===== config.mk =====
export PLATFORM = asap7
export DESIGN_NAME = fabric_config_sequencer
export DESIGN_NICKNAME = d
export VERILOG_FILES = /design/src/rtl/fabric_cfg_pkg.sv /design/src/rtl/cfg_word_fifo.sv /design/src/rtl/fabric_config_sequencer.sv
export SDC_FILE = /design/constraint.sdc
export NUM_CORES = 1
export LEC_CHECK = 0
export BUFFER_PORTS_ARGS = -buffer_cell BUFx2_ASAP7_75t_R
export CAP_MARGIN = 10
export CORE_ASPECT_RATIO = 1.5
export CORE_MARGIN = 1
export CORE_UTILIZATION = 54
export CORNER = TC
export DETAILED_ROUTE_END_ITERATION = 10
export PLACE_DENSITY = 0.84
export SETUP_SLACK_MARGIN = 5.0
export SYNTH_ARGS = -nofsm -noshare
export SYNTH_HDL_FRONTEND = slang
export SYNTH_SLANG_ARGS = --single-unit

===== constraint.sdc =====
# times in ps, capacitances in fF
create_clock -name wb_clk_i -period 405 [get_ports wb_clk_i]
set_clock_uncertainty 20 [all_clocks]
set_input_delay 20.25 -clock wb_clk_i [delete_from_list [all_inputs] [get_ports wb_clk_i]]
set_output_delay 20.25 -clock wb_clk_i [all_outputs]
set_load 3 [all_outputs]

===== src/rtl/fabric_cfg_pkg.sv =====
// Shared definitions for the fabric configuration sequencer: register map,
// CTRL/STATUS bit positions and the sequencer state encoding.
package fabric_cfg_pkg;

    localparam logic [3:0] OFF_CTRL   = 4'h0;
    localparam logic [3:0] OFF_DATA   = 4'h4;
    localparam logic [3:0] OFF_LEN    = 4'h8;
    localparam logic [3:0] OFF_STATUS = 4'hC;

    localparam int CTRL_ABORT  = 30;
    localparam int CTRL_COMMIT = 31;

    localparam int ST_BUSY    = 0;
    localparam int ST_OVF     = 1;
    localparam int ST_EMPTY   = 2;
    localparam int ST_FULL    = 3;
    localparam int ST_LVL_LO  = 8;
    localparam int ST_DONE_LO = 16;

    typedef enum logic [2:0] {
        S_IDLE,
        S_LOAD,
        S_SHIFT,
        S_WAIT,
        S_SET
    } seq_state_t;

endpackage


===== src/rtl/cfg_word_fifo.sv =====
// Synchronous word FIFO feeding the configuration shifter.
// Pushes into a full FIFO are dropped; flush empties it in one cycle.
module cfg_word_fifo #(
    parameter int DEPTH = 4,
    parameter int LVL_W = $clog2(DEPTH) + 1
) (
    input  logic             i_clk,
    input  logic             i_rst,
    input  logic             i_flush,
    input  logic             i_push,
    input  logic [31:0]      i_data,
    input  logic             i_pop,
    output logic [31:0]      o_data,
    output logic             o_full,
    output logic             o_empty,
    output logic [LVL_W-1:0] o_level
);

    localparam int AW = $clog2(DEPTH);

    logic [31:0]      r_mem [DEPTH];
    logic [AW-1:0]    r_wptr;
    logic [AW-1:0]    r_rptr;
    logic [LVL_W-1:0] r_level;
    logic             w_do_push;
    logic             w_do_pop;

    assign o_full    = (r_level == LVL_W'(DEPTH));
    assign o_empty   = (r_level == '0);
    assign o_level   = r_level;
    assign o_data    = r_mem[r_rptr];
    assign w_do_push = i_push & ~o_full;
    assign w_do_pop  = i_pop & ~o_empty;

    always_ff @(posedge i_clk) begin
        if (w_do_push) begin
            r_mem[r_wptr] <= i_data;
        end
    end

    always_ff @(posedge i_clk) begin
        if (i_rst || i_flush) begin
            r_wptr  <= '0;
            r_rptr  <= '0;
            r_level <= '0;
        end else begin
            if (w_do_push) begin
                r_wptr <= r_wptr + AW'(1);
            end
            if (w_do_pop) begin
                r_rptr <= r_rptr + AW'(1);
            end
            r_level <= r_level + LVL_W'(w_do_push) - LVL_W'(w_do_pop);
        end
    end

endmodule


===== src/rtl/fabric_config_sequencer.sv =====
// Wishbone slave that serialises FIFO'd 32-bit words LSB-first onto the
// masked fabric column shift chains, then pulses cfg_set once.
module fabric_config_sequencer
    import fabric_cfg_pkg::*;
#(
    parameter int          MX         = 6,
    parameter logic [31:0] BASE_ADDR  = 32'h3000_0000,
    parameter int          FIFO_DEPTH = 4,
    parameter int          LEN_W      = 16
) (
    input  logic          wb_clk_i,
    input  logic          wb_rst_i,
    input  logic          wbs_stb_i,
    input  logic          wbs_cyc_i,
    input  logic          wbs_we_i,
    input  logic [3:0]    wbs_sel_i,
    input  logic [31:0]   wbs_data_i,
    input  logic [31:0]   wbs_addr_i,
    output logic          wbs_ack_o,
    output logic [31:0]   wbs_data_o,
    output logic [MX-1:0] cfg_cen,
    output logic [MX-1:0] cfg_shift,
    output logic [MX-1:0] cfg_data,
    output logic [MX-1:0] cfg_set,
    output logic          busy
);

    localparam int LVL_W = $clog2(FIFO_DEPTH) + 1;

    seq_state_t       r_state;
    seq_state_t       w_state_nxt;

    logic             r_ack;
    logic             r_req_we;
    logic             r_req_sel_ok;
    logic [3:0]       r_req_off;
    logic [31:0]      r_req_data;

    logic [MX-1:0]    r_mask;
    logic [LEN_W-1:0] r_len;
    logic             r_ovf;
    logic [31:0]      r_sr;
    logic [4:0]       r_bitcnt;
    logic [LEN_W-1:0] r_bits_done;

    logic             w_hit;
    logic             w_wr;
    logic             w_rd;
    logic             w_wr_ctrl;
    logic             w_abort;
    logic             w_commit;
    logic             w_push;
    logic             w_pop;
    logic             w_shift_en;
    logic             w_busy;
    logic [LEN_W-1:0] w_done_nxt;
    logic [31:0]      w_fifo_data;
    logic             w_full;
    logic             w_empty;
    logic [LVL_W-1:0] w_level;
    logic             w_unused;

    assign w_hit = wbs_stb_i & wbs_cyc_i & (wbs_addr_i[31:4] == BASE_ADDR[31:4]);
    assign w_unused = &{1'b0, wbs_addr_i[1:0]};

    // The request is latched on the hit and takes effect at the end of the ack cycle.
    always_ff @(posedge wb_clk_i) begin
        if (wb_rst_i) begin
            r_ack        <= 1'b0;
            r_req_we     <= 1'b0;
            r_req_sel_ok <= 1'b0;
            r_req_off    <= '0;
            r_req_data   <= '0;
        end else begin
            r_ack <= w_hit & ~r_ack;
            if (w_hit && !r_ack) begin
                r_req_we     <= wbs_we_i;
                r_req_sel_ok <= &wbs_sel_i;
                r_req_off    <= {wbs_addr_i[3:2], 2'b00};
                r_req_data   <= wbs_data_i;
            end
        end
    end

    assign wbs_ack_o  = r_ack;
    assign w_busy     = (r_state != S_IDLE);
    assign busy       = w_busy;
    assign w_wr       = r_ack & r_req_we & r_req_sel_ok;
    assign w_rd       = r_ack & ~r_req_we;
    assign w_wr_ctrl  = w_wr & (r_req_off == OFF_CTRL);
    assign w_abort    = w_wr_ctrl & r_req_data[CTRL_ABORT];
    assign w_commit   = w_wr_ctrl & r_req_data[CTRL_COMMIT] & ~w_abort & ~w_busy;
    assign w_push     = w_wr & (r_req_off == OFF_DATA);
    assign w_done_nxt = r_bits_done + LEN_W'(1);

    always_comb begin
        wbs_data_o = '0;
        if (w_rd) begin
            case (r_req_off)
                OFF_LEN: wbs_data_o[LEN_W-1:0] = r_len;
                OFF_STATUS: begin
                    wbs_data_o[ST_BUSY]            = w_busy;
                    wbs_data_o[ST_OVF]             = r_ovf;
                    wbs_data_o[ST_EMPTY]           = w_empty;
                    wbs_data_o[ST_FULL]            = w_full;
                    wbs_data_o[ST_LVL_LO +: 8]     = 8'(w_level);
                    wbs_data_o[ST_DONE_LO +: 16]   = 16'(r_bits_done);
                end
                default: wbs_data_o = '0;
            endcase
        end
    end

    always_ff @(posedge wb_clk_i) begin
        if (wb_rst_i) begin
            r_mask <= '0;
            r_len  <= '0;
            r_ovf  <= 1'b0;
        end else begin
            if (w_wr_ctrl && !w_abort && !w_busy) begin
                r_mask <= r_req_data[MX-1:0];
            end
            if (w_wr && (r_req_off == OFF_LEN) && !w_busy) begin
                r_len <= r_req_data[LEN_W-1:0];
            end
            if (w_push && w_full) begin
                r_ovf <= 1'b1;
            end else if (w_rd && (r_req_off == OFF_STATUS)) begin
                r_ovf <= 1'b0;
            end
        end
    end

    cfg_word_fifo #(
        .DEPTH (FIFO_DEPTH),
        .LVL_W (LVL_W)
    ) u_fifo (
        .i_clk   (wb_clk_i),
        .i_rst   (wb_rst_i),
        .i_flush (w_abort),
        .i_push  (w_push),
        .i_data  (r_req_data),
        .i_pop   (w_pop),
        .o_data  (w_fifo_data),
        .o_full  (w_full),
        .o_empty (w_empty),
        .o_level (w_level)
    );

    always_ff @(posedge wb_clk_i) begin
        if (wb_rst_i) begin
            r_state <= S_IDLE;
        end else begin
            r_state <= w_state_nxt;
        end
    end

    always_comb begin
        w_state_nxt = r_state;
        w_pop       = 1'b0;
        w_shift_en  = 1'b0;
        cfg_cen     = '0;
        cfg_shift   = '0;
        cfg_data    = '0;
        cfg_set     = '0;
        case (r_state)
            S_IDLE: begin
                if (w_commit) begin
                    w_state_nxt = (r_len != '0) ? S_LOAD : S_SET;
                end
            end
            S_LOAD: begin
                cfg_cen = r_mask;
                if (!w_empty) begin
                    w_pop       = 1'b1;
                    w_state_nxt = S_SHIFT;
                end else begin
                    w_state_nxt = S_WAIT;
                end
            end
            S_SHIFT: begin
                cfg_cen    = r_mask;
                cfg_shift  = r_mask;
                cfg_data   = r_mask & {MX{r_sr[0]}};
                w_shift_en = 1'b1;
                // Reaching LEN mid-word discards the rest of that word.
                if (w_done_nxt == r_len) begin
                    w_state_nxt = S_SET;
                end else if (r_bitcnt == 5'd31) begin
                    w_state_nxt = S_LOAD;
                end
            end
            S_WAIT: begin
                cfg_cen = r_mask;
                if (!w_empty) begin
                    w_state_nxt = S_LOAD;
                end
            end
            S_SET: begin
                cfg_cen     = r_mask;
                cfg_set     = r_mask;
                w_state_nxt = S_IDLE;
            end
            default: w_state_nxt = S_IDLE;
        endcase
        if (w_abort) begin
            w_state_nxt = S_IDLE;
            w_pop       = 1'b0;
            w_shift_en  = 1'b0;
        end
    end

    always_ff @(posedge wb_clk_i) begin
        if (wb_rst_i) begin
            r_sr        <= '0;
            r_bitcnt    <= '0;
            r_bits_done <= '0;
        end else begin
            if (w_commit) begin
                r_bits_done <= '0;
            end
            if (w_pop) begin
                r_sr     <= w_fifo_data;
                r_bitcnt <= '0;
            end else if (w_shift_en) begin
                r_sr        <= {1'b0, r_sr[31:1]};
                r_bitcnt    <= r_bitcnt + 5'd1;
                r_bits_done <= w_done_nxt;
            end
        end
    end

endmodule


# After elaboration in Yosys (flattened, before gate mapping)
# Memories as Yosys holds them, arrays and structs flattened. A register that Yosys moved wholly into a read port is not among the register bits.
# Cells that the tools add are included.
word_totals:
  rom_bits: 0
  input_bits: 73
  latch_bits: 0
  mem_count: 1
  ramBits: 128
  regBits: 123
  elab_cells: 112
  out_inout_bits: 58
mem_list:
  columns: ["memory", "depth", "word_bits", "rd", "rd_ports_with_merged_regs", "write_ports", "line", "source"]
  rows:
  - ["u_fifo.r_mem", 4, 32, 1, 1, 1, "cfg_word_fifo.sv:21", "logic [31:0] r_mem [DEPTH];"]
op_classes:
  n_mux: 32
  shifts: 0
  n_mul: 0
  n_div: 0
  bitwise_logic: 21
  n_eq_ne: 14
  magnitude_cmp: 0
  n_reduce_logical: 23
  add_sub_neg: 6
op_table:
  columns: ["cell", "count"]
  rows:
  - ["2-to-1 mux 32 bit", 3]
  - ["2-to-1 mux 16 bit", 4]
  - ["equality test 28 x 26 -> 1 bit, second input constant", 1]
  - ["2-to-1 mux 6 bit", 4]
  - ["adder 16 x 1 -> 16 bit, second input constant", 1]
  - ["equality test 16 bit", 1]
  - ["one-hot mux 8 bit (2 select lines)", 1]
  - ["nonzero test 16 bit", 1]
  - ["2-to-1 mux 3 bit", 5]
  - ["bitwise AND 1 bit", 14]
  - ["one-hot mux 3 bit (4 select lines)", 1]
  - ["2-to-1 mux 1 bit", 10]
  - ["one-hot mux 4 bit (2 select lines)", 1]
  - ["logical AND 1 bit", 7]
  - ["bitwise AND 6 bit", 1]
  - ["equality test 3 x 2 -> 1 bit, second input constant", 2]
  - ["equality test 3 bit, second input constant", 2]
  - ["logical NOT 3 bit", 2]
  - ["inverter 1 bit", 6]
  - ["adder 5 x 1 -> 5 bit, second input constant", 1]
  - ["equality test 5 bit, second input constant", 1]
  - ["adder 2 x 1 -> 2 bit, second input constant", 2]
  - ["equality test 2 bit, second input constant", 2]
  - ["logical NOT 4 bit", 1]
  - ["other kinds (16)", 22]

# Logic depth before layout (Yosys ltp)
# Gate-level depths: netlist (run 1).
logic_depth:
  ltp_word: 10
  depth_mapped: 12
  depth_no_buf: 10

# Hierarchy
# From an unflattened synthesis (run 1), not the netlist that was laid out.
unflattened:
  hier_cells: 1501
  hier_area_um2: 185.224
by_module_without_submodules:
  columns: ["module", "seq_area_each_um2", "cells_per_inst", "area_per_inst_um2", "instances"]
  rows:
  - ["cfg_word_fifo", 39.949, 754, 93.676, 1]
  - ["fabric_config_sequencer", 33.826, 747, 91.548, 1]

# Least setup slack after synthesis (run 1)
# OpenSTA, ideal clock, no wires.
synth_path:
  path_kind: "reg2reg"
  from: "register r_ack (netlist: wbs_ack_o)"
  to: "register u_fifo.r_level[2] (netlist: u_fifo.o_level[2])"
  setup_time_ps: 20.3
  stages_incl_launch_ff: 13
  t_required_ps: 364.7
  slack_ps: -26.3
  period_less_slack_ps: 431.3
  t_arrival_ps: 391.0
  path_buffers: 2
  cell_sequence: "DFFHQNx1 > OR3x1 > OR2x2 > OR3x1 > BUFx4f > AND2x2 > BUFx3 > XNOR2x2 > NAND2x1 > FAx1 > XNOR2x2 > XNOR2x2 > AND3x1"
synth_via:
  elab_chain_cells: 7
  word_cells_on_any_way: 11
  classes_between: "2 x add/sub; 1 x mux; 7 x bitwise; 1 x reduce/logical"
synth_rtl:
  columns: ["element", "line", "source"]
  rows:
  - ["start, declared", "fabric_config_sequencer.sv:33", "logic r_ack;"]
  - ["start signal, assigned", "fabric_config_sequencer.sv:75", "r_ack <= w_hit & ~r_ack;"]
  - ["bitwise AND 1 bit (*) (2 in series)", "fabric_config_sequencer.sv:88", "assign w_wr = r_ack & r_req_we & r_req_sel_ok;"]
  - ["branches (longest 5 deep; another with adder 3 x 1 -> 3 bit)", null, null]
  - ["end signal, assigned", "cfg_word_fifo.sv:53", "r_level <= r_level + LVL_W'(w_do_push) - LVL_W'(w_do_pop);"]
  - ["end, declared", "cfg_word_fifo.sv:24", "logic [LVL_W-1:0] r_level;"]
# Mark *: on every way between the ends.
# A chain may end at the register's enable or synchronous reset.

# Worst setup path after layout (run 1)
layout_path:
  from: "register r_req_we"
  to: "register r_sr[28]"
layout_via:
  elab_chain_cells: 6
  word_cells_on_any_way: 8
  classes_between: "3 x mux; 4 x bitwise; 1 x reduce/logical"
layout_rtl:
  columns: ["element", "line", "source"]
  rows:
  - ["start, declared", "fabric_config_sequencer.sv:34", "logic r_req_we;"]
  - ["start signal, assigned", "fabric_config_sequencer.sv:77", "r_req_we <= wbs_we_i;"]
  - ["bitwise AND 1 bit (*) (2 in series)", "fabric_config_sequencer.sv:88", null]
  - ["bitwise AND 1 bit (*)", "fabric_config_sequencer.sv:90", "assign w_wr_ctrl = w_wr & (r_req_off == OFF_CTRL);"]
  - ["bitwise AND 1 bit (*)", "fabric_config_sequencer.sv:91", "assign w_abort = w_wr_ctrl & r_req_data[CTRL_ABORT];"]
  - ["2-to-1 mux 1 bit", "fabric_config_sequencer.sv:206", "if (w_abort) begin"]
  - ["2-to-1 mux 32 bit / nonzero test 2 bit (equally long branches)", null, null]
  - ["end signal, assigned", "fabric_config_sequencer.sv:223", "r_sr <= w_fifo_data;"]
  - ["end signal, assigned", "fabric_config_sequencer.sv:226", "r_sr <= {1'b0, r_sr[31:1]};"]
  - ["end, declared", "fabric_config_sequencer.sv:42", "logic [31:0] r_sr;"]
# Every way passes the cells marked *; elsewhere a longest branch is shown, timed or not.

==> impl_metrics.json, run 1 <==
{
  "outcome": "complete, no violations",
  "start_kind": "flip-flop",
  "grt_pass1_vias": 12500,
  "cp_top_family": "simple AND/OR/NAND/NOR gates",
  "worst_slew_pin_slew_ps": 163,
  "grt_pass1_wl_mm": 5.98,
  "first_iter_violations": 280,
  "synthTopCellsByArea": "DFFHQNx1 (41%), NAND2x1 (10%), OA21x2 (8.9%), OA211x2 (8.0%), NOR2x1 (4.6%)",
  "core_um2": 330,
  "drc_errors": 0,
  "htree_levels": 1,
  "hold_class": "in -> reg",
  "min_period_ps": 392,
  "arrival_ps": 435,
  "max_freq_mhz": 2550,
  "syn-num-nets": 1488,
  "maxSlewViolCount": 0,
  "cts_setup_buffers": 0,
  "critPathMaxStageDelay_ps": 66,
  "place.gp.congestion": 0.580,
  "dp_hpwl_mm": 2.57,
  "vias": 13200,
  "row_count": 82,
  "numCtsBuffers": 14,
  "cts_tree": "done",
  "synth.ff_latch_count": 253,
  "insertion_delay_ps": 83,
  "ys.warnings.count": 1,
  "yosysSeqAreaShare_pct": 40.6,
  "synth_cell_types": 38,
  "cts_root_buffer": "BUFx8",
  "io_pins": 131,
  "diodes": 0,
  "power.density_nw_per_um2": 6270,
  "period_share_pct": 96.8,
  "r2r_start": "r_req_we",
  "dp_slack_ps": 4.75,
  "cp_common_cell": "OR3x1",
  "port_buffers": 128,
  "fin_util_pct": 63.1,
  "clock_tree.buffer_depth": 3,
  "wl_mm": 3.81,
  "die_h_um": 24.5,
  "relSlewSlack_pct": 49.1,
  "cp.buffers_inverters": 1,
  "p_leak_uw": 0.229,
  "min-delay-start": "wbs_data_i[30]",
  "area_growth_pct": 14.5,
  "final_common_cell": "BUFx2",
  "criticalPathCategory": "reg -> reg",
  "yosysTopAreaCell": "DFFHQNx1",
  "syn-mean-instance-area_um2": 0.129,
  "final_cell_mix": "BUFx2 (273), DFFHQNx1 (252), NAND2x1 (215)",
  "dp.cells": 1642,
  "drtPass1Iterations": 4,
  "start_util_pct": 55.1,
  "path_clk_slew_ps": 18,
  "crit_fanout": 38,
  "dieArea_um2": 416,
  "maxCapViolations": 0,
  "synth.cell_area_um2": 182,
  "synth_top_area_share_pct": 40.6,
  "wl_per_cell_um": 2.11,
  "ir_drop_mv": 3.25,
  "overflow": 0,
  "cp-end-kind": "flip-flop",
  "crit_slowest_cell": "OR2x4",
  "final-instance-count-excl-fill": 1806,
  "finalHoldViolCount": 0,
  "clock_sinks": 253,
  "cp.required_ps": 449,
  "yosys_most_used_dff": "DFFHQNx1",
  "syn_inst": 1414,
  "grt_use_total_pct": 11.0,
  "grt_max_degree": 48,
  "finalSetupViolCount": 0,
  "fin_ws_ps": 13.2,
  "synth-async-reset-ratio_pct": 0,
  "vias_per_cell": 7.30,
  "detail-route-antenna-nets": 0,
  "setup_tns_ps": 0,
  "nets": 1709,
  "die_w_um": 17.0,
  "rsz0062_at_grt": "no",
  "reg2reg_slack_ps": 13,
  "drive_above_1_share_pct": 44.2,
  "worstPathCellList": "OR3x1 -> OR2x2 -> OR3x1 -> AND2x4 -> BUFx6f -> OR2x4 -> OA21x2 -> NOR2x1",
  "critPathLaunch": "r_req_we"
}
-- state kept, by name, indices dropped and copies added (netlist names), 3 cells and up, named ones only --
register and flops:
u_fifo.r_mem 128, r_bits_done 16, r_req_data 32, r_mask 6
r_bitcnt 5, r_state 3, r_len 16, r_sr 32
u_fifo.o_level 3
-- worst min-delay path: stages --
cell     delay, ps
BUFx2           15
BUFx2           18
BUFx2           18
OA211x2         30
BUFx2           19
-- power by group --
group          internal [uW]  total (uW)  switching (uW)
registers                739         740           0.332
logic                   25.6        45.7            20.0
clock network            271         520             250
total                   1040        1310             270
-- kinds of logic (layout without fill, tap and decap cells) --
logic type	after synthesis	in the layout	share of synthesized area, %
AND/OR/NAND/NOR	477	477	23.5
AO/OA/AOI/OAI	415	415	25.4
flip-flops	253	253	40.6
buffers and inverters	243	471	8.18
XOR/XNOR	24	24	2.12
adder cells (fa/ha/maj)	2	2	0.184
-- final cells by class --
| type | instances | area, um2 |
|---|---|---|
| Tap cell | 164 | 4.78 |
| Sequential cell | 253 | 73.8 |
| Timing Repair Buffer | 331 | 25.7 |
| Clock buffer | 21 | 5.22 |
| Inverter | 117 | 5.15 |
| Fill cell | 1556 | 122 |
| Multi-Input combinational cell | 918 | 93.3 |
| Clock inverter | 2 | 0.175 |
-- per-layer routing --
layer  global-route usage [%]  wire length (um)  vias up
M7                          0                 0        -
M6                          0                 0        0
M5                       3.27               165        0
M4                       1.11               277      147
M3                       26.1              2120      725
M2                       22.0              1250     7148
M1                          -                 -     5166
-- cells in the mapped netlist, drive strengths merged (37+ instances only) --
| cell | instances |
|---|---|
| DFFHQN | 253 |
| NAND2 | 216 |
| OR3 | 38 |
| AND2 | 41 |
| INV | 117 |
| OA21 | 158 |
| NOR2 | 96 |
| OA211 | 124 |
| OAI21 | 37 |
| AND3 | 41 |
| BUF | 126 |
| AOI21 | 61 |
-- final timing paths --
| path | endpoint | cells after the start |
|---|---|---|
| max | r_sr[28] | 8 |
| min | r_req_data[30] | 5 |
| max reg2reg | r_sr[28] | 8 |
| min reg2reg | u_fifo.r_mem[0][14] | 1 |
-- metrics by stage --
stage	power [uW]	cell area (um2)	hold slack (ps)
6_report	1310	208	3.48
3_5_place_dp	794	192	35.0
4_1_cts	1310	208	0.0434
2_1_floorplan	780	182	19.7
3_3_place_gp	793	192	34.4
5_1_grt	1330	208	0.219
-- timing repair --
item,4_1_cts,5_1_grt
hold buffers,139,2
resized for setup,1,3
endpoints found under the setup margin,1,13
endpoints found under the hold margin,50,2
(Power assumes the default switching activity.)
==> run 2, diff against run 1 <==
- PLACE_DENSITY: 0.84 -> 0.89
==> run 2 against run 1 <==
Net effect: the flow now finishes with violations (hold timing); critical path depth stayed put; global-route usage is 0.081 points lower; fmax is 0.13% lower; largest cell class unchanged; highest routed layer unchanged.
==> impl_metrics.json, run 2 (synthesized netlist as in run 1, its figures left out) <==
{
  "grt_pass1_vias": 12700,
  "vias_per_cell": 7.36,
  "core_um2": 330,
  "grt_use_total_pct": 10.9,
  "drtPass1Iterations": 4,
  "worst_slew_pin_slew_ps": 251,
  "setup_tns_ps": 0,
  "largest_reg_flops": 128,
  "holdPathEnd": "r_req_data[7]",
  "wl_mm": 3.82,
  "dp_hpwl_mm": 2.49,
  "detail-route-antenna-nets": 0,
  "violations": "hold timing",
  "vias": 13200,
  "cp-end-kind": "flip-flop",
  "p_leak_uw": 0.229,
  "fillers": 1437,
  "period_share_pct": 96.9,
  "outcome": "complete, but fails checks",
  "critPathLaunch": "r_bits_done[7]",
  "port_buffers": 128,
  "min-delay-start": "wbs_data_i[7]",
  "dieArea_um2": 416,
  "grt_max_degree": 97,
  "arrival_ps": 439,
  "overflow": 0,
  "first_iter_violations": 317,
  "cts_tree": "done",
  "drc_errors": 0,
  "die_w_um": 17.0,
  "criticalPathCategory": "reg -> reg",
  "reg2reg_slack_ps": 13,
  "place.gp.congestion": 0.591,
  "final_cell_mix": "BUFx2 (265), DFFHQNx1 (252), NAND2x1 (215)",
  "drive_above_1_share_pct": 43.7,
  "insertion_delay_ps": 84,
  "total_power_uw": 1370,
  "worstReg2RegEnd": "r_state[2]",
  "clock_tree.buffer_depth": 3,
  "maxSlewViolCount": 0,
  "wl_m2_mm": 1.23,
  "crit_fanout": 7,
  "finalSetupViolCount": 0,
  "cts_root_buffer": "BUFx8",
  "start_kind": "flip-flop",
  "ir_drop_mv": 5.10,
  "max_freq_mhz": 2550,
  "regMostFlops": "u_fifo.r_mem",
  "numCtsBuffers": 14,
  "finalHoldViolCount": 1,
  "area_growth_pct": 14.5,
  "hold_depth": 5,
  "rsz0062_at_grt": "no",
  "relSlewSlack_pct": 21.4,
  "clock_sinks": 253,
  "final_common_cell": "BUFx2",
  "io_pins": 131,
  "holdWs_ps": -0.481,
  "r2r_start": "r_bits_done[7]",
  "reg2reg_depth": 8,
  "row_count": 82,
  "start_util_pct": 55.1,
  "power.density_nw_per_um2": 6570,
  "hold_class": "in -> reg",
  "wl_per_cell_um": 2.13,
  "min_period_ps": 392,
  "top_regs": "u_fifo.r_mem (128), r_req_data (32), r_sr (32)",
  "htree_levels": 1,
  "grt_pass1_wl_mm": 6.02,
  "cp.required_ps": 451,
  "path_clk_slew_ps": 23,
  "routed-wl-m4_um": 305,
  "dr_wl_m3_mm": 2.14,
  "nets": 1698,
  "maxCapViolations": 0,
  "diodes": 0,
  "die_h_um": 24.5
}
[run 2: layout make-up]
type | count | area [um2] | share of cell area [%]
Clock buffer | 21 | 6.12 | 2.94
Multi-Input combinational cell | 918 | 93.3 | 44.8
Timing Repair Buffer | 320 | 24.9 | 12.0
Clock inverter | 2 | 0.175 | 0.0840
Sequential cell | 253 | 73.8 | 35.4
Tap cell | 164 | 4.78 | 2.30
Inverter | 117 | 5.15 | 2.47
[run 2: metrics by stage]
stage / instance area (um2) / utilization (%) / hold WS (ps) / cells / worst slack (ps)
floorplan: 182 / - / 19.7 / 1414 / -15.4
global placement: 191 / 58.0 / 34.4 / 1631 / 4.73
global route: 208 / 63.1 / 0.397 / 1795 / 6.81
finish: 208 / 63.1 / -0.481 / 1795 / 12.6
detailed placement: 191 / 58.0 / 35.0 / 1631 / 5.51
CTS: 207 / 62.8 / 0.114 / 1782 / 12.5
[run 2: timing repair]
action                                 4_1_cts  5_1_grt
resized for setup                            1        1
gates cloned                                 0        0
setup endpoints to repair                    1       12
endpoints found under the hold margin       51        9
hold buffers                               128        9
setup buffers                                0        4
[run 2: worst max path at each step]
stage                     depth (start not counted)           endpoint  slack (ps)
after detailed placement                          9           r_sr[30]           6
after global routing                              8         r_state[0]           7
after floorplan                                  12  u_fifo.o_level[2]         -15
final                                             8         r_state[2]          13
after global placement                            9           r_sr[30]           5
after CTS                                         4     wbs_data_o[10]          12
[run 2: power breakdown]
group | switching, uW | internal [uW] | leakage (uW) | total [uW]
registers | 0.319 | 738 | 0.0549 | 739
logic | 19.8 | 25.1 | 0.165 | 45.0
clock network | 259 | 325 | 0.00979 | 584
[run 2: critical path, cell delays in order, from the launching register on]
cell	delay, ps
DFFHQNx1	65
OR5x1	51
OR3x1	36
OR2x2	39
XNOR2x2	35
AND5x1	38
AND5x2	39
AO21x1	22
AND5x2	31
[run 2: routing by layer]
layer,vias to the layer above,global-route usage [%],part of all wire [%]
M7,-,0,0
M6,0,0,0
M5,0,2.84,3.9
M4,160,1.06,8.0
M3,748,26.2,56
M2,7154,22.0,32
M1,5144,-,-
==> run 3, diff against run 2 <==
- CELL_PAD_IN_SITES_DETAIL_PLACEMENT: unset -> 0
- CELL_PAD_IN_SITES_GLOBAL_PLACEMENT: unset -> 2
- CORE_UTILIZATION: 54 -> 36
- PLACE_DENSITY: 0.89 -> 0.9
==> run 3 against run 2 <==
Net effect: the run now ends clean; core utilization decreased by 21 points; power is 4.0% lower; via count fell by 2.9%; global-route usage down 3.1 points; highest routed layer unchanged.
==> impl_metrics.json, run 3 (synthesized netlist as in run 1, its figures left out) <==
{
  "outcome": "complete, no violations",
  "drtPass1Iterations": 4,
  "rsz0062_at_grt": "no",
  "finalHoldViolCount": 0,
  "r2r_start": "r_req_sel_ok",
  "final_cell_mix": "BUFx2 (280), DFFHQNx1 (252), NAND2x1 (215)",
  "row_count": 101,
  "worst_slew_pin_slew_ps": 203,
  "reg2reg_slack_ps": 20,
  "drive_above_1_share_pct": 44.2,
  "place.gp.congestion": 0.568,
  "holdWs_ps": 15.2,
  "relSlewSlack_pct": 36.5,
  "cp-end-kind": "flip-flop",
  "diodes": 0,
  "min-delay-start": "wb_rst_i",
  "path_clk_slew_ps": 19,
  "grt_pass1_vias": 12200,
  "grt_pass1_wl_mm": 6.10,
  "fin_util_pct": 42.0,
  "numCtsBuffers": 15,
  "maxCapViolations": 0,
  "final_common_cell": "BUFx2",
  "htree_levels": 1,
  "detail-route-antenna-nets": 0,
  "p_leak_uw": 0.229,
  "dp.cells": 1675,
  "grt_max_degree": 85,
  "vias": 12800,
  "grt_use_total_pct": 7.81,
  "max_freq_mhz": 2600,
  "largest_reg_flops": 128,
  "vias_per_cell": 6.94,
  "insertion_delay_ps": 83,
  "arrival_ps": 439,
  "overflow": 0,
  "crit_fanout": 17,
  "hold_class": "in -> reg",
  "first_iter_violations": 254,
  "top_regs": "u_fifo.r_mem (128), r_req_data (32), r_sr (32)",
  "min_period_ps": 385,
  "period_share_pct": 95.1,
  "port_buffers": 128,
  "critPathLaunch": "r_req_sel_ok",
  "power.density_nw_per_um2": 6260,
  "die_h_um": 29.5,
  "io_pins": 131,
  "final-instance-count-excl-fill": 1848,
  "nets": 1712,
  "cts_root_buffer": "BUFx8",
  "wl_mm": 3.88,
  "die_w_um": 20.4,
  "wl_per_cell_um": 2.10,
  "criticalPathCategory": "reg -> reg",
  "setup_tns_ps": 0,
  "maxSlewViolCount": 0,
  "dp_hpwl_mm": 2.61,
  "area_growth_pct": 15.3,
  "regMostFlops": "u_fifo.r_mem",
  "cts_tree": "done",
  "finalSetupViolCount": 0,
  "ir_drop_mv": 2.83,
  "core_um2": 499,
  "drc_errors": 0,
  "dieArea_um2": 601,
  "cp.required_ps": 459,
  "cts_setup_buffers": 0,
  "clock_sinks": 253,
  "start_kind": "flip-flop",
  "clock_tree.buffer_depth": 3,
  "start_util_pct": 36.4
}
==> run 3: cell count changes in the layout (fill, tap and decap cells not counted), sizes merged <==
cell | previous run | this run
CKINVDC | 0 | 1
BUF | 341 | 355
==> run 3: worst max-delay path, stage by stage, from the launching register on <==
cell and delay [ps]:
DFFHQNx1 55, OR3x1 39, OR2x2 28, OR3x1 34, BUFx3 29, NAND2x1 26, BUFx3 41, OR4x1 33
OR2x2 25, NAND2x1 8, OA211x2 36
==> run 3: power by group <==
group / internal (uW) / switching (uW)
Combinational: 26.4 / 19.7
Clock: 269 / 257
Sequential: 740 / 0.318
==> run 3: metrics by stage <==
| step | instance area, um2 | worst slack, ps | power (uW) |
|---|---|---|---|
| 3_3_place_gp | 193 | -1.19 | 794 |
| 3_5_place_dp | 193 | -1.75 | 794 |
| 6_report | 210 | 19.9 | 1310 |
| 5_1_grt | 210 | 5.04 | 1340 |
| 4_1_cts | 209 | 10.7 | 1320 |
| 2_1_floorplan | 182 | -15.4 | 780 |
==> run 3: cell type report <==
type                    count  area, um2
repair buffers            333       25.7
inverters                 117       5.15
clock inverters             3      0.525
flip-flops and latches    253       73.8
multi-input cells         918       93.4
clock buffers              22       5.19
well taps                 202       5.89
fillers                  2381        290
==> run 3: per-layer routing <==
| metal | vias up | wire length, um | GRT usage, % |
|---|---|---|---|
| M6 | 0 | 0 | 0 |
| M4 | 113 | 239 | 1.03 |
| M5 | 0 | 124 | 2.01 |
| M1 | 5173 | - | - |
| M2 | 6992 | 1490 | 17.3 |
| M7 | - | 0 | 0 |
| M3 | 545 | 2030 | 17.3 |
==> run 3: worst paths after layout <==
check / end / cells after the start
max: r_bitcnt[4] / 10
max reg2reg: r_bitcnt[4] / 10
min: r_req_data[21] / 5
min reg2reg: u_fifo.r_mem[0][13] / 1
==> run 3: timing repair <==
| item | in CTS | in global routing |
|---|---|---|
| hold buffers | 147 | 1 |
| hold endpoints to repair | 83 | 1 |
| gates resized for setup | 1 | 2 |
| setup endpoints to repair | 23 | 30 |
